$ cat src/rtl/scan_pkg.sv
// Shared types and sizes for the row scan sequencer and its helpers.
package scan_pkg;
  typedef enum logic [1:0] {IDLE, DRIVE, BLANK} scan_state_t;
  localparam int ROW_IDX_W = 3;
  localparam int ROWS      = 8;
endpackage

$ cat src/rtl/dwell_counter.sv
// Free-running dwell counter with synchronous clear; done flags count == limit.
module dwell_counter #(
  parameter int DIV_W = 16
) (
  input  logic             clk,
  input  logic             rst,
  input  logic             clr,
  input  logic             en,
  input  logic [DIV_W-1:0] limit,
  output logic             done
);
  logic [DIV_W-1:0] count_reg;

  always_ff @(posedge clk) begin
    if (rst || clr) begin
      count_reg <= '0;
    end else if (en) begin
      count_reg <= count_reg + 1'b1;
    end
  end

  // Equality compare only: a limit of all-ones is reached before any overflow.
  assign done = (count_reg == limit);
endmodule

$ cat src/rtl/row_scan_sequencer.sv
// Timed row scan controller driving a 3-to-8 decoder's select/enable.
// Optional macro ROW_MASK_EN adds a per-row skip mask input.
module row_scan_sequencer
  import scan_pkg::*;
#(
  parameter int DIV_W = 16
) (
  input  logic                 clk,
  input  logic                 rst,
  input  logic                 start,
  input  logic                 stop,
  input  logic [DIV_W-1:0]     div,
  input  logic [ROW_IDX_W-1:0] last,
`ifdef ROW_MASK_EN
  input  logic [ROWS-1:0]      row_mask,
`endif
  output logic [ROW_IDX_W-1:0] sel_o,
  output logic                 en_o,
  output logic                 wrap_o,
  output logic                 busy_o
);
  scan_state_t          state_reg, state_next;
  logic [ROW_IDX_W-1:0] sel_reg, sel_next;
  logic [ROW_IDX_W-1:0] last_q, last_next;
  logic [DIV_W-1:0]     div_q, div_next;
  logic                 stop_pend_reg, stop_pend_next;
  logic                 en_reg, en_next;
  logic                 wrap_reg, wrap_next;
  logic                 busy_reg, busy_next;
  logic                 row_skip;
  logic                 cnt_clr, cnt_en, cnt_done;

  dwell_counter #(.DIV_W(DIV_W)) u_dwell (
    .clk   (clk),
    .rst   (rst),
    .clr   (cnt_clr),
    .en    (cnt_en),
    .limit (div_q),
    .done  (cnt_done)
  );

  // Counter runs only while driving and restarts from 0 for every row.
  assign cnt_en  = (state_reg == DRIVE);
  assign cnt_clr = (state_reg != DRIVE) || cnt_done;

`ifdef ROW_MASK_EN
  assign row_skip = row_mask[sel_next];
`else
  assign row_skip = 1'b0;
`endif

  always_comb begin
    state_next     = state_reg;
    sel_next       = sel_reg;
    last_next      = last_q;
    div_next       = div_q;
    stop_pend_next = stop_pend_reg;
    case (state_reg)
      IDLE: begin
        if (start) begin
          state_next     = DRIVE;
          sel_next       = '0;
          last_next      = last;
          div_next       = div;
          stop_pend_next = 1'b0;
        end
      end
      DRIVE: begin
        if (stop) stop_pend_next = 1'b1;
        if (cnt_done) state_next = BLANK;
      end
      BLANK: begin
        if (stop) stop_pend_next = 1'b1;
        if (sel_reg != last_q) begin
          sel_next   = sel_reg + 1'b1;
          div_next   = div;
          state_next = DRIVE;
        end else begin
          sel_next = '0;
          if (stop_pend_reg || stop) begin
            state_next     = IDLE;
            stop_pend_next = 1'b0;
          end else begin
            state_next = DRIVE;
            last_next  = last;
            div_next   = div;
          end
        end
      end
      default: begin
        state_next = IDLE;
        sel_next   = '0;
      end
    endcase

    // Outputs are precomputed from the next state so they leave a flop directly.
    busy_next = (state_next != IDLE);
    en_next   = (state_next == DRIVE) && !row_skip;
    wrap_next = (state_next == BLANK) && (sel_next == last_next);
  end

  always_ff @(posedge clk) begin
    if (rst) begin
      state_reg     <= IDLE;
      sel_reg       <= '0;
      last_q        <= '0;
      div_q         <= '0;
      stop_pend_reg <= 1'b0;
      en_reg        <= 1'b0;
      wrap_reg      <= 1'b0;
      busy_reg      <= 1'b0;
    end else begin
      state_reg     <= state_next;
      sel_reg       <= sel_next;
      last_q        <= last_next;
      div_q         <= div_next;
      stop_pend_reg <= stop_pend_next;
      en_reg        <= en_next;
      wrap_reg      <= wrap_next;
      busy_reg      <= busy_next;
    end
  end

  assign sel_o  = sel_reg;
  assign en_o   = en_reg;
  assign wrap_o = wrap_reg;
  assign busy_o = busy_reg;
endmodule

$ cat config.mk
export PLATFORM = asap7
export DESIGN_NAME = row_scan_sequencer
export DESIGN_NICKNAME = d
export VERILOG_FILES = /design/src/rtl/scan_pkg.sv /design/src/rtl/dwell_counter.sv /design/src/rtl/row_scan_sequencer.sv
export SDC_FILE = /design/constraint.sdc
export NUM_CORES = 1
export LEC_CHECK = 0
export ABC_AREA = 1
export ABC_CLOCK_PERIOD_IN_PS = 345
export BUFFER_PORTS_ARGS = -buffer_cell BUFx3_ASAP7_75t_R
export CAP_MARGIN = 20
export CORE_UTILIZATION = 55
export CORNER = TC
export DETAILED_ROUTE_END_ITERATION = 8
export PLACE_DENSITY = 0.77
export SYNTH_ARGS = -nofsm -noshare
export SYNTH_HDL_FRONTEND = slang
export SYNTH_SLANG_ARGS = --single-unit
$ cat constraint.sdc
# times in ps, capacitances in fF
create_clock -name clk -period 345 [get_ports clk]
set_input_delay 51.75 -clock clk [delete_from_list [all_inputs] [get_ports clk]]
set_output_delay 51.75 -clock clk [all_outputs]
set_load 1 [all_outputs]
$ cat asap7_excerpts/config.mk
# Excerpt of asap7/config.mk
# The design's config.mk overrides what is set with ?=.
export DONT_USE_CELLS          = *x1p*_ASAP7* *xp*_ASAP7*
export DONT_USE_CELLS          += SDF* ICG*
export MIN_ROUTING_LAYER       ?= M2
export MIN_CLK_ROUTING_LAYER   ?= M4
export MAX_ROUTING_LAYER       ?= M7
$ cat asap7_excerpts/tech.lef
# Excerpt of asap7/lef/asap7_tech_1x_201209.lef
LAYER M2
  TYPE ROUTING ;
  DIRECTION HORIZONTAL ;
  WIDTH 0.018 ;
  PITCH 0.045 0.036 ;
END M2
LAYER M3
  TYPE ROUTING ;
  DIRECTION VERTICAL ;
  PITCH 0.036 ;
  WIDTH 0.018 ;
END M3
LAYER M4
  TYPE ROUTING ;
  DIRECTION HORIZONTAL ;
  PITCH 0.048 ;
  WIDTH 0.024 ;
END M4
LAYER M5
  TYPE ROUTING ;
  DIRECTION VERTICAL ;
  PITCH 0.048 ;
  WIDTH 0.024 ;
END M5
LAYER M6
  TYPE ROUTING ;
  DIRECTION HORIZONTAL ;
  PITCH 0.064 ;
  WIDTH 0.032 ;
END M6
LAYER M7
  TYPE ROUTING ;
  DIRECTION VERTICAL ;
  PITCH 0.064 ;
  WIDTH 0.032 ;
  TYPE ROUTING ;
  DIRECTION VERTICAL ;
END M7
# Excerpt of asap7/lef/asap7sc7p5t_28_R_1x_220121a.lef
SITE asap7sc7p5t
  CLASS CORE ;
  SIZE 0.054 BY 0.270 ;
END asap7sc7p5t
$ cat asap7_excerpts/setRC.tcl
# Excerpt of asap7/setRC.tcl
# Resistance in kohm and capacitance in fF, per um of wire. Final timing uses extracted values instead.
set_layer_rc -layer M2 -resistance 4.62311E-02 -capacitance 1.84542E-01
set_layer_rc -layer M3 -resistance 3.63251E-02 -capacitance 1.53955E-01
set_layer_rc -layer M4 -resistance 2.03083E-02 -capacitance 1.89434E-01
set_layer_rc -layer M5 -resistance 1.93005E-02 -capacitance 1.71593E-01
set_layer_rc -layer M6 -resistance 1.18619E-02 -capacitance 1.76146E-01
set_layer_rc -layer M7 -resistance 1.25311E-02 -capacitance 1.47030E-01
set_wire_rc -signal -resistance 3.23151E-02 -capacitance 1.73323E-01
set_wire_rc -clock -resistance 5.13971E-02 -capacitance 1.44549E-01
$ cat asap7_excerpts/cells.lib
/* Parts of the Liberty data used for synthesis and timing (excerpt, values as in the source).
   Cells: for some kinds of gate, the type with the most instances after synthesis (run 1). Some
   cells of the worst setup path after synthesis (run 1) are included. Some of that path's arcs have
   their delay table, with only the index points near the path's slews and loads. Where several
   tables fit an arc's edges, the slowest sets its delay; tables that set no delay on this path are
   left out. All files have the units and conditions of the first. Everything else is left out. */
/* asap7/lib/NLDM/asap7sc7p5t_AO_RVT_TT_nldm_211120.lib.gz */
library (asap7sc7p5t_AO_RVT_TT_nldm_211120) {
  delay_model : table_lookup;
  capacitive_load_unit (1,ff);
  leakage_power_unit : "1pW";
  time_unit : "1ps";
  voltage_unit : "1V";
  nom_temperature : 25;
  nom_voltage : 0.7;
  operating_conditions (PVT_0P7V_25C) {
    process : 1;
    temperature : 25;
    voltage : 0.7;
  }
  lu_table_template (delay_template_7x7_x1) {
    variable_1 : input_net_transition;
    variable_2 : total_output_net_capacitance;
  }
  cell (AOI21x1_ASAP7_75t_R) {
    area : 0.11664;
    pin (Y) {
      direction : output;
      function : "(!A1 * !B) + (!A2 * !B)";
      timing () {
        related_pin : "B";
        timing_sense : negative_unate;
        timing_type : combinational;
        when : "(A1 * !A2)";
        cell_rise (delay_template_7x7_x1) {
          index_1 ("10, 20");
          index_2 ("0.36, 0.72, 1.44");
          values ( \
            "10.3047, 11.7541, 14.7002", \
            "13.0771, 14.8806, 17.9231" \
          );
        }
      }
    }
    pin (A1) {
      direction : input;
      capacitance : 1.11252;
    }
    pin (A2) {
      direction : input;
      capacitance : 0.963289;
    }
    pin (B) {
      direction : input;
      capacitance : 1.13437;
    }
  }
}
/* asap7/lib/NLDM/asap7sc7p5t_INVBUF_RVT_TT_nldm_220122.lib.gz */
library (asap7sc7p5t_INVBUF_RVT_TT_nldm_211120) {
  lu_table_template (delay_template_7x7_x1) {
    variable_1 : input_net_transition;
    variable_2 : total_output_net_capacitance;
  }
  cell (BUFx2_ASAP7_75t_R) {
    area : 0.0729;
    pin (Y) {
      direction : output;
      function : "A";
      timing () {
        related_pin : "A";
        timing_sense : positive_unate;
        timing_type : combinational;
        cell_rise (delay_template_7x7_x1) {
          index_1 ("20, 40");
          index_2 ("2.88, 5.76, 11.52");
          values ( \
            "25.515, 31.5351, 43.0399", \
            "31.04, 37.1229, 48.6769" \
          );
        }
      }
    }
    pin (A) {
      direction : input;
      capacitance : 0.534279;
    }
  }
  cell (INVx1_ASAP7_75t_R) {
    area : 0.04374;
    leakage_power () {
      value : 51.1588;
    }
    pin (Y) {
      direction : output;
      function : "!A";
    }
    pin (A) {
      direction : input;
      capacitance : 0.619928;
    }
  }
}
/* asap7/lib/NLDM/asap7sc7p5t_OA_RVT_TT_nldm_211120.lib.gz */
library (asap7sc7p5t_OA_RVT_TT_nldm_211120) {
  lu_table_template (delay_template_7x7_x1) {
    variable_1 : input_net_transition;
    variable_2 : total_output_net_capacitance;
  }
  cell (OAI21x1_ASAP7_75t_R) {
    area : 0.11664;
    pin (Y) {
      direction : output;
      function : "(!A1 * !A2) + (!B)";
      timing () {
        related_pin : "B";
        timing_sense : negative_unate;
        timing_type : combinational;
        when : "(!A1 * A2)";
        cell_fall (delay_template_7x7_x1) {
          index_1 ("20, 40, 80");
          index_2 ("0.72, 1.44");
          values ( \
            "12.418, 15.0063", \
            "15.9785, 19.4435", \
            "20.6534, 25.3402" \
          );
        }
      }
    }
    pin (A1) {
      direction : input;
      capacitance : 1.1124;
    }
    pin (A2) {
      direction : input;
      capacitance : 0.952497;
    }
    pin (B) {
      direction : input;
      capacitance : 1.25069;
    }
  }
}
/* asap7/lib/NLDM/asap7sc7p5t_SEQ_RVT_TT_nldm_220123.lib */
library (asap7sc7p5t_SEQ_RVT_TT_nldm_220123) {
  lu_table_template (delay_template_7x7) {
    variable_1 : input_net_transition;
    variable_2 : total_output_net_capacitance;
  }
  cell (DFFHQNx1_ASAP7_75t_R) {
    area : 0.2916;
    leakage_power () {
      value : 229.737;
    }
    pin (QN) {
      direction : output;
      function : "IQN";
      timing () {
        related_pin : "CLK";
        timing_sense : non_unate;
        timing_type : rising_edge;
        cell_rise (delay_template_7x7) {
          index_1 ("5, 10");
          index_2 ("2.88, 5.76");
          values ( \
            "59.6949, 73.0025", \
            "61.4278, 74.7336" \
          );
        }
      }
    }
    pin (CLK) {
      direction : input;
      capacitance : 0.474736;
    }
    pin (D) {
      direction : input;
      capacitance : 0.558822;
    }
    ff (IQN,IQNN) {
      clocked_on : "CLK";
      next_state : "!D";
    }
  }
}
/* asap7/lib/NLDM/asap7sc7p5t_SIMPLE_RVT_TT_nldm_211120.lib.gz */
library (asap7sc7p5t_SIMPLE_RVT_TT_nldm_211120) {
  lu_table_template (delay_template_7x7_x1) {
    variable_1 : input_net_transition;
    variable_2 : total_output_net_capacitance;
  }
  cell (NAND2x1_ASAP7_75t_R) {
    area : 0.08748;
    leakage_power () {
      value : 91.2355;
    }
    pin (Y) {
      direction : output;
      function : "(!A) + (!B)";
    }
    pin (A) {
      direction : input;
      capacitance : 0.990183;
    }
    pin (B) {
      direction : input;
      capacitance : 0.990331;
    }
  }
  cell (NAND3x1_ASAP7_75t_R) {
    area : 0.16038;
    pin (Y) {
      direction : output;
      function : "(!A) + (!B) + (!C)";
      timing () {
        related_pin : "B";
        timing_sense : negative_unate;
        timing_type : combinational;
        cell_rise (delay_template_7x7_x1) {
          index_1 ("10, 20");
          index_2 ("1.44, 2.88");
          values ( \
            "16.9927, 22.8846", \
            "20.597, 26.4551" \
          );
        }
      }
    }
    pin (A) {
      direction : input;
      capacitance : 1.29358;
    }
    pin (B) {
      direction : input;
      capacitance : 1.26033;
    }
    pin (C) {
      direction : input;
      capacitance : 1.208;
    }
  }
  cell (NOR2x1_ASAP7_75t_R) {
    area : 0.08748;
    pin (Y) {
      direction : output;
      function : "(!A * !B)";
      timing () {
        related_pin : "A";
        timing_sense : negative_unate;
        timing_type : combinational;
        cell_fall (delay_template_7x7_x1) {
          index_1 ("20, 40");
          index_2 ("0.72, 1.44, 2.88");
          values ( \
            "13.661, 16.4268, 21.2972", \
            "18.1092, 21.9899, 28.065" \
          );
        }
      }
    }
    pin (A) {
      direction : input;
      capacitance : 1.00136;
    }
    pin (B) {
      direction : input;
      capacitance : 1.01718;
    }
  }
  cell (XNOR2x2_ASAP7_75t_R) {
    area : 0.16038;
    pin (Y) {
      direction : output;
      function : "(A * B) + (!A * !B)";
      timing () {
        related_pin : "B";
        timing_sense : negative_unate;
        timing_type : combinational;
        when : "!A";
        cell_fall (delay_template_7x7_x1) {
          index_1 ("20, 40, 80");
          index_2 ("1.44, 2.88");
          values ( \
            "38.2382, 41.883", \
            "42.1618, 45.8018", \
            "47.7911, 51.4048" \
          );
        }
      }
    }
    pin (A) {
      direction : input;
      capacitance : 0.972655;
    }
    pin (B) {
      direction : input;
      capacitance : 0.940348;
    }
  }
}
======== Yosys cells after proc, flatten, opt, wreduce, memory -nomap -nowiden ========
Index checks and enable logic that the tools add are counted.
word-level totals
  bits of input ports ..................... 23
  flip-flop bits (word level) ............. 44
  output and inout bits ................... 6
  logic and storage cells ................. 52
cells by class
  mux-type cells .......................... 21
  equal/unequal tests ..................... 10
  add/subtract/negate cells ............... 2
  reduce and logical (&&, ||, !) cells .... 10
operators by type and width
  kind                     count
  $mux W16                 3
  $pmux W16 S2             1
  $add A16 B1 Y16 const B  1
  $eq A16 B16 Y1           1
  $mux W3                  5
  $pmux W3 S3              1
  $mux W1                  6
  $pmux W2 S3              1
  $pmux W3 S2              1
  $eq A2 B1 Y1 const B     2
  $eq A2 B2 Y1 const B     2
  $mux W2                  2
  $reduce_bool A2 Y1       2
  $add A3 B1 Y3 const B    1
  $eq A3 B3 Y1             1
  $logic_or A1 B1 Y1       3
  $ne A3 B3 Y1             1
  $ne A3 B3 Y1 const B     1
  $pmux W1 S3              1
  $reduce_and A3 Y1        1
  $reduce_bool A3 Y1       1
  $logic_not A2 Y1         1
  $ne A2 B1 Y1 const B     1
  $ne A2 B2 Y1 const B     1
  other kinds (2)          2

======== Longest topological paths before layout ========
Gate-level depths: netlist (run 1).
  depth after elaboration ................. 6
  depth in mapped cells ................... 11
  mapped depth without buffers ............ 10

======== Cells and area by module ========
A second synthesis (run 1) with hierarchy kept.
unflattened totals
  cell total of the unflattened synthesis .. 311
  area, all modules ....................... 39.235 µm²
modules (own cells, without submodules)
  module              cells each  area each (µm²)  seq. area each (µm²)  instances
  row_scan_sequencer  172         20.951           7.873                 1
  dwell_counter       139         18.283           4.666                 1

======== Worst setup path after synthesis (run 1) ========
No wires, ideal clock.
  path kind ............................... reg2reg
  start point ............................. register u_dwell.count_reg[3]
  end point ............................... register u_dwell.count_reg[11]
  clock period less this slack ............ 268.9 ps
  data arrival time ....................... 247.8 ps
  stages on the path, launching flop included .. 9
  path buffers ............................ 1
  setup time .............................. 21.1 ps
  setup slack ............................. 76.1 ps
  required time ........................... 323.9 ps
  cell sequence ........................... DFFHQNx1 -> XNOR2x2 -> AND3x1 -> NAND3x1 -> NOR2x1 -> NOR2x1 -> BUFx2 -> OAI21x1 -> AOI21x1
on the way
  word-level cells in the longest chain between the ends .. 3
  elaborated cells between the ends (all ways) .. 4
  classes of those cells .................. add/sub (1); eq/ne (1); reduce/logical (2)
RTL lines
  item                                                     line                 text
  start, declared                                          dwell_counter.sv:12  logic [DIV_W-1:0] count_reg;
  start signal, assigned                                   dwell_counter.sv:18  count_reg <= count_reg + 1'b1;
  branches (longest 3 deep; another with $add A16 B1 Y16)  --
Several ways; the timed one is not identified.
A chain may end at the register's enable or synchronous reset.

======== Cells and area after synthesis (run 1), for the excerpt's cell types ========
cells by type
  cell              count  area of all instances (µm²)
  DFFHQNx1          43     12.539
  INVx1             31     1.356
  NAND2x1           30     2.624
  NOR2x1            24     2.100
  XNOR2x2           16     2.566
  AOI21x1           16     1.866
  OAI21x1           16     1.866
  NAND3x1           10     1.604
  BUFx2             3      0.219
  other types (25)  101    11.474
  all cells         290    38.214

======== Worst setup path after synthesis (run 1), arc by arc ========
No wires, ideal clock.
launch
  path kind ............................... reg2reg
  launch clock arrival .................... 0.0 ps
arcs
  cell      pins       transitions   slew at the input (ps)  fanout  load capacitance (fF)  arc delay (ps)
  DFFHQNx1  CLK to QN  rise to rise  0.0                     5       4.95                   67.6
  XNOR2x2   B to Y     rise to fall  54.2                    1       0.54                   41.9
  AND3x1    C to Y     fall to fall  9.5                     1       1.21                   18.7
  NAND3x1   B to Y     fall to rise  11.4                    2       2.19                   20.6
  NOR2x1    A to Y     rise to fall  31.9                    1       1.01                   17.7
  NOR2x1    B to Y     fall to rise  17.6                    2       1.73                   16.2
  BUFx2     A to Y     rise to rise  21.4                    10      7.09                   34.6
  OAI21x1   B to Y     rise to fall  34.7                    1       1.13                   16.9
  AOI21x1   B to Y     fall to rise  18.6                    1       0.56                   13.6
end of the path
  data arrival time ....................... 247.8 ps
  required time ........................... 323.9 ps
  setup slack ............................. 76.1 ps

==> impl_metrics.toml, run 1 <==
[timing]
hold_viol_final = 0
final-setup-viol-count = 0
slew_headroom_pct = 69.7
setup_ws_ps = 33.3
finalCriticalPeriod_ps = 312
tightest_slew_ps = 97.0
finalSetupTns_ps = 0
rsz0062_at_grt = "no"
period_share_pct = 90.4
max_clock_freq_mhz = 3210
drv_slew = 0
worst_clock_skew_ps = 4.77

[clocking]
postCtsSetupRepairBufs = 0
cts_root_buffer = "BUFx2"
cts.sinks = 43
cts_tree = "built"
clk_latency_ps = 55
cts_buffers = 5
clockBufferDepth = 2
htree_levels = 2
cts.reportedPaths.clkPinSlew_ps = 40

[critical_path]
crit_fanout = 33
worst-setup-path-type = "flop to flop"
critical_path.startpoint_type = "flop"
end_kind = "flop"
cp_slowest_cell = "DFFHQNx1"
ff2ff_setup_slack_ps = 33
r2r-end = "div_q[2]"
crit_arrival_ps = 355
critPathRequiredTime_ps = 388
rr_worst_depth = 5
crit_path_cell_trace = "NAND2x1, INVx1, OAI21x1, AND2x4, OA211x2"
cp_top_family = "simple AND/OR/NAND/NOR gates"
cp_slowest_stage_delay_ps = 88
cp_num_buf_inv = 1
reg2reg_from = "en_o"

[floorplanning]
coreArea_sq_um = 66.9
io_pins = 29
num_rows = 30
die_area_sq_um = 107
dieWidth_um = 10.3
die_y_um = 10.3
start_util_pct = 57.1

[logic_synthesis]
synth.distinct_cells = 34
synth_seq_cells = 43
synth_area_leader_cell = "DFFHQNx1"
synthTopCellsByArea = "DFFHQNx1 (33%), NAND2x1 (6.9%), XNOR2x2 (6.7%)"
syn_area_per_cell_sq_um = 0.132
ys.warnings.count = 1
synthFlopType = "DFFHQNx1"
yosysTopAreaCellShare_pct = 32.8
synthCells = 290
syn_nets = 313
synthTopCellsByCount = "DFFHQNx1 (43), INVx1 (31), NAND2x1 (30)"
synth-async-reset-ratio_pct = 0
netlist_area_sq_um = 38.2
yosysSeqAreaShare_pct = 32.8
synth.most_common_cell = "DFFHQNx1"

[finish]
antenna_cells = 0
fin_nets = 345
final_area_sq_um = 42.8
postLayoutCoreUtil_pct = 64.0
drive_above_1_share_pct = 35.0
syn2layout_area_growth_pct = 12.0
fillers = 382

[detailed_routing]
wl_m2_um = 243
drc = 0
totalWireLength_um = 601
drt.antenna.violating_nets = 0
viasPerCell = 6.32
post_drt_wl_per_cell_um = 1.57
drt_iter0_drc = 40
routed-wl-m4_um = 30
first_pass_iters = 4
dr_wl_m3_um = 310
vias = 2421

[grt]
grt_pass1_vias = 2448
grtUsageTotal_pct = 7.32
grt_use_m3_pct = 15.7
use_m4_pct = 1.98
use_m2_pct = 15.3
grt_max_degree = 34
top_usage_layer = "M3"
overflow = 0
grt_pass1_wl_um = 1040

[placement]
post-place-ws_ps = 45.7
routabilityCongestion = 0.545
numPortBuffers = 28
placed_area_sq_um = 41.8
dp_hpwl_um = 466

[hold_path]
hp-start = "rst"
whs_path_depth = 3
holdPathEnd = "last_q[2]"
hold_path_class = "primary input to flop"

[power_and_ir_drop]
ir_drop_uv = 2290
p_per_area_nw_per_um2 = 7990
power_leakage_uw = 0.0362

[run]
drv_cap = 0

[run_status]
status = "complete, no violations"
## cells in the final DEF, fill, tap and decap left out, types with 2 or more instances in the layout
cell type / count
XOR2x2: 6
OAI21x1: 16
OR2x2: 2
NOR2x1: 24
XNOR2x2: 16
NOR2x2: 2
NAND2x2: 2
OA21x2: 6
BUFx10: 3
OR3x1: 3
AO22x1: 2
AOI21x1: 16
BUFx3: 33
AND3x1: 14
NAND3x1: 10
AND2x2: 14
NAND2x1: 30
BUFx2: 6
OA211x2: 16
NOR3x1: 4
AOI211x1: 2
AO21x1: 11
INVx2: 3
DFFHQNx1: 43
INVx1: 31
## final cells by class
type | count | area, sq um | area share (%)
repair buffers | 34 | 2.96 | 6.91
multi-input cells | 203 | 23.0 | 53.6
well taps | 60 | 1.75 | 4.09
clock buffers | 8 | 0.977 | 2.28
flip-flops and latches | 43 | 12.5 | 29.3
inverters | 35 | 1.62 | 3.78
## layer usage
metal	vias up	part of all wire [%]
M1	1014	-
M2	1306	40
M3	79	52
M4	22	5.0
M5	0	2.8
M6	0	0
M7	-	0
## kinds of logic after synthesis
logic type             Yosys count  share of synthesized area, %
buffers and inverters           44                          7.10
flip-flops                      43                          32.8
XOR/XNOR                        23                          9.69
AO/OA/AOI/OAI                   71                          21.1
AND/OR/NAND/NOR                109                          29.3
## worst reg2reg max path, delay by kind of cell (launching register included)
family	cells	stage delay (ps)
AO/OA/AOI/OAI	2	87
buffers and inverters	1	28
AND/OR/NAND/NOR	2	97
flip-flops	1	88
## per-stage QoR
| stage | power (uW) | hold WS, ps | cells |
|---|---|---|---|
| 5_1_grt | 351 | 12.9 | 383 |
| 3_5_place_dp | 249 | 65.8 | 374 |
| 4_1_cts | 343 | 13.8 | 383 |
| 3_3_place_gp | 248 | 65.8 | 374 |
| 2_1_floorplan | 239 | 46.5 | 290 |
| 6_report | 342 | 15.2 | 383 |
## power breakdown
part	total [uW]	switching [uW]	internal (uW)	leakage, uW
clock	99.9	48.8	51.1	0.00126
sequential	166	8.41	158	0.00957
combinational	75.8	38.0	37.8	0.0254
total	342	95.3	247	0.0362
## worst max path at each step
| stage | slack [ps] | startpoint | depth (start not counted) | end |
|---|---|---|---|---|
| after floorplan | 76 | u_dwell.count_reg[3] | 8 | u_dwell.count_reg[11] |
| after CTS | 41 | en_o | 5 | div_q[2] |
| final | 33 | en_o | 5 | div_q[2] |
| after detailed placement | 46 | en_o | 5 | div_q[2] |
| after global placement | 47 | en_o | 5 | div_q[2] |
| after global routing | 27 | en_o | 5 | div_q[0] |
## repair_timing
item | CTS | global route
hold buffers | 1 | 0
gates resized for setup | 0 | 0
hold endpoints to repair | 1 | 0
No activity file was read; power rests on OpenSTA's default activity.
==> run 2: changes to the inputs <==
- CORE_UTILIZATION: 55 -> 29
- PLACE_DENSITY: 0.77 -> not set
==> run 2 against run 1 <==
Register-to-register slack gained 3 ps. Clock skew decreased by 0.81 ps. Critical path depth rose by 1. Sequential cell count unchanged. Total power is 2.9% higher. Design area grew 1.5%. Utilization decreased by 30 points. Count of clock-buffer cells in the layout fell by 2. Sequential power about the same. Via count is 0.25% lower. Non-clock buffer count decreased by 2. Hold slack lost 13 ps.
==> impl_metrics.toml, run 2 (synthesis gave the netlist of run 1 again) <==
[run_status]
status = "complete, no violations"

[critical_path]
cp-startpoint = "en_o"
ff2ff_setup_slack_ps = 36
cp_top_family = "simple AND/OR/NAND/NOR gates"
critPathRequiredTime_ps = 399
cp_slowest_cell = "DFFHQNx1"
worst-setup-path-type = "flop to flop"
cp_slowest_stage_delay_ps = 85
crit_fanout = 33
critical_path.startpoint_type = "flop"
cp_common_cell = "NAND2x1"
end_kind = "flop"
rr_worst_depth = 6
r2r-end = "div_q[15]"
reg2reg_from = "en_o"
cp_num_buf_inv = 1
crit_arrival_ps = 363
cp_num_cells = 6
cp-endpoint = "div_q[15]"
crit_path_cell_trace = "NAND2x1, INVx1, OAI21x1, AND2x4, NAND2x1, OA211x2"

[clocking]
cts_hold_buf = 0
clk_latency_ps = 58
cts.reportedPaths.clkPinSlew_ps = 27
clockBufferDepth = 2
cts_buffers = 5
cts.repair.resized = 0
postCtsSetupRepairBufs = 0
cts_tree = "built"
cts_root_buffer = "BUFx4"
htree_levels = 2
cts.sinks = 43

[grt]
grtUsageTotal_pct = 4.54
grt_pass1_vias = 2331
overflow = 0
grt_pass1_wl_um = 1070
grt_max_degree = 34

[timing]
finalCriticalPeriod_ps = 309
finalSetupTns_ps = 0
period_share_pct = 89.6
drv_slew = 0
worst_clock_skew_ps = 3.96
tightest_slew_ps = 97.1
max_clock_freq_mhz = 3230
hold_viol_final = 0
final-setup-viol-count = 0
holdWs_ps = 1.96
rsz0062_at_grt = "no"
setup_ws_ps = 35.8
slew_headroom_pct = 69.7

[hold_path]
whs_path_depth = 2
hold_path_class = "primary input to flop"

[floorplanning]
start_util_pct = 29.4
io_pins = 29
num_rows = 42
die_y_um = 13.5
dieWidth_um = 13.5
coreArea_sq_um = 130
die_area_sq_um = 182

[detailed_routing]
drc = 0
drt_iter0_drc = 22
dr_wl_m3_um = 300
drt.antenna.violating_nets = 0
first_pass_iters = 2
vias = 2415
routed-wl-m4_um = 34
totalWireLength_um = 637
post_drt_wl_per_cell_um = 1.57
viasPerCell = 5.96
wl_m2_um = 283

[finish]
syn2layout_area_growth_pct = 13.7
fin_nets = 343
final_common_cell = "DFFHQNx1"
antenna_cells = 0
final_cell_mix = "DFFHQNx1 (43), BUFx3 (32), INVx1 (31)"
drive_above_1_share_pct = 34.6
postLayoutCoreUtil_pct = 33.5
final_cells = 405

[run]
drv_cap = 0

[power_and_ir_drop]
power_leakage_uw = 0.0361
ir_drop_uv = 2520
p_per_area_nw_per_um2 = 8090

[placement]
dp_hpwl_um = 504
numPortBuffers = 28
dp_cells = 397
routabilityCongestion = 0.515
post-place-ws_ps = 40.4
[run 2: cell count changes in the layout (fill, tap and decap cells not counted), sizes merged]
cell	change
BUF	-4
INV	+2
[run 2: how the worst min path moves through the flow]
stage / endpoint / startpoint
5_1_grt: last_q[2] / rst
2_1_floorplan: last_q[2] / rst
6_report: last_q[2] / rst
3_3_place_gp: u_dwell.count_reg[15] / u_dwell.count_reg[15]
3_5_place_dp: last_q[2] / rst
4_1_cts: last_q[2] / rst
[run 2: metal layers]
| metal | global-route usage, % | vias to the layer above | share of wire, % |
|---|---|---|---|
| M7 | 0 | - | 0 |
| M6 | 0 | 0 | 0 |
| M5 | 1.27 | 0 | 3.0 |
| M4 | 1.39 | 20 | 5.3 |
| M3 | 8.77 | 81 | 47 |
| M2 | 10.7 | 1304 | 44 |
| M1 | - | 1010 | - |
[run 2: cell type report]
cell class | count | area (sq um)
Clock buffer | 6 | 0.948
Clock inverter | 2 | 0.146
Fill cell | 609 | 86.4
Inverter | 35 | 1.62
Multi-Input combinational cell | 203 | 23.0
Sequential cell | 43 | 12.5
Tap cell | 84 | 2.45
Timing Repair Buffer | 32 | 2.80
[run 2: through the flow]
stage               power, uW  cell area (sq um)
global route              364               43.5
finish                    352               43.5
floorplan                 239               38.2
detailed placement        250               42.4
CTS                       355               43.5
global placement          250               42.4
[run 2: report_power, final]
part	internal, uW	switching (uW)
Clock	57.5	51.2
Combinational	37.9	38.4
Sequential	158	8.52
==> run 3: changes to the inputs <==
- RECOVER_POWER: not set -> 100
==> run 3 against run 2 <==
Sequential power is essentially flat. Hold slack is essentially flat. Design area shrank 0.30%. Largest cell class unchanged. Highest routed layer unchanged. Critical endpoint is now u_dwell.count_reg[13]. Largest power group unchanged. Sequential share of layout area grew 0.087 points.
==> impl_metrics.toml, run 3 (synthesis gave the netlist of run 1 again) <==
[timing]
setup_ws_ps = 37.0
max_clock_freq_mhz = 3250
slew_headroom_pct = 69.7
final-setup-viol-count = 0
worst_clock_skew_ps = 3.95
finalSetupTns_ps = 0
hold_viol_final = 0
finalCriticalPeriod_ps = 308
drv_slew = 0
period_share_pct = 89.3
rsz0062_at_grt = "no"
tightest_slew_ps = 97.0

[critical_path]
crit_arrival_ps = 352
cp_slowest_cell = "DFFHQNx1"
ff2ff_setup_slack_ps = 37
worst-setup-path-type = "flop to flop"
cp_top_family = "simple AND/OR/NAND/NOR gates"
crit_path_cell_trace = "XNOR2x2, AND3x1, NAND3x1, NOR2x1, NOR2x1, INVx2, AOI21x1"
critical_path.startpoint_type = "flop"
cp_slowest_stage_delay_ps = 77
crit_fanout = 11
critPathRequiredTime_ps = 389
end_kind = "flop"
cp_num_buf_inv = 1
cp_common_cell = "NOR2x1"

[detailed_routing]
wl_m2_um = 283
vias = 2418
drt.antenna.violating_nets = 0
drt_iter0_drc = 21
totalWireLength_um = 637
dr_wl_m3_um = 301
viasPerCell = 5.97
routed-wl-m4_um = 33
first_pass_iters = 2
drc = 0
post_drt_wl_per_cell_um = 1.57

[power_and_ir_drop]
p_switching_uw = 98.0
internal_power_uw = 253
seqPwrFrac_pct = 47.4
comb_power_share_pct = 21.6
power_switching_share_pct = 27.9
ir_drop_uv = 2520
p_per_area_nw_per_um2 = 8100
clkPwrFrac_pct = 31.0
power_leakage_uw = 0.0356

[grt]
grtUsageTotal_pct = 4.54
overflow = 0
grt_pass1_wl_um = 1070
grt_max_degree = 34
grt_pass1_vias = 2331

[run]
drv_cap = 0

[run_status]
status = "complete, no violations"

[floorplanning]
dieWidth_um = 13.5
start_util_pct = 29.4
die_area_sq_um = 182
coreArea_sq_um = 130
num_rows = 42
die_y_um = 13.5
io_pins = 29

[finish]
fillers = 613
syn2layout_area_growth_pct = 13.4
antenna_cells = 0
final_common_cell = "DFFHQNx1"
final_cell_mix = "DFFHQNx1 (43), INVx1 (33), NAND2x1 (30)"
fin_nets = 343
drive_above_1_share_pct = 34.0

[placement]
dp_hpwl_um = 504
post-place-ws_ps = 40.4
routabilityCongestion = 0.515
numPortBuffers = 28

[clocking]
cts_tree = "built"
postCtsSetupRepairBufs = 0
cts_root_buffer = "BUFx4"
cts.repair.resized = 0
clk_latency_ps = 58
htree_levels = 2
clockBufferDepth = 2
cts.sinks = 43
cts_hold_buf = 0
cts.reportedPaths.clkPinSlew_ps = 27
cts_buffers = 5

[hold_path]
hold_path_class = "primary input to flop"
run 3: changes by cell type in the layout (fill, tap and decap cells not counted):
cell / before / now
INVx1: 31 / 33
BUFx2: 0 / 7
INVx2: 3 / 1
BUFx3: 32 / 25
run 3: power by group through the flow:
stage / Combinational [uW] / Clock [uW] / Sequential (uW)
final: 75.7 / 109 / 167
after global routing: 79.9 / 116 / 167
after detailed placement: 76.5 / 0 / 173
after CTS: 77.0 / 111 / 167
after floorplan: 68.1 / 0 / 171
after global placement: 76.5 / 0 / 173
run 3: layout make-up:
type / instances / area (sq um) / share of cell area, %
sequential: 43 / 12.5 / 28.9
clock buffer: 6 / 0.948 / 2.19
inverter: 35 / 1.59 / 3.67
tap: 84 / 2.45 / 5.65
timing repair buffer: 32 / 2.70 / 6.22
clock inverter: 2 / 0.146 / 0.336
multi-input combinational: 203 / 23.0 / 53.0
run 3: through the flow:
step / cells / hold WS [ps] / total power (uW) / util [%] / area, sq um
after floorplan: 290 / 46.5 / 239 / - / 38.2
after global placement: 397 / 66.0 / 250 / 32.6 / 42.4
after detailed placement: 397 / 66.4 / 250 / 32.6 / 42.4
after CTS: 405 / 1.10 / 355 / 33.5 / 43.5
after global routing: 405 / 0.155 / 363 / 33.4 / 43.3
final: 405 / 1.95 / 351 / 33.4 / 43.3
run 3: final timing paths:
check / cells after the start / startpoint / end
setup / recovery: 7 / u_dwell.count_reg[3] / u_dwell.count_reg[13]
hold / removal: 2 / rst / last_q[2]
setup reg to reg: 7 / u_dwell.count_reg[3] / u_dwell.count_reg[13]
hold reg to reg: 1 / u_dwell.count_reg[11] / u_dwell.count_reg[11]
run 3: worst reg2reg max path, stage by stage (launching register included):
cell	delay, ps
DFFHQNx1	77
XNOR2x2	43
AND3x1	20
NAND3x1	22
NOR2x1	19
NOR2x1	47
INVx2	43
AOI21x1	23
run 3: per-layer routing:
layer / vias to the layer above / track usage, % / part of all wire, %
M7: - / 0 / 0
M6: 0 / 0 / 0
M5: 0 / 1.27 / 2.8
M4: 20 / 1.39 / 5.2
M3: 79 / 8.77 / 47
M2: 1309 / 10.7 / 44
M1: 1010 / - / -
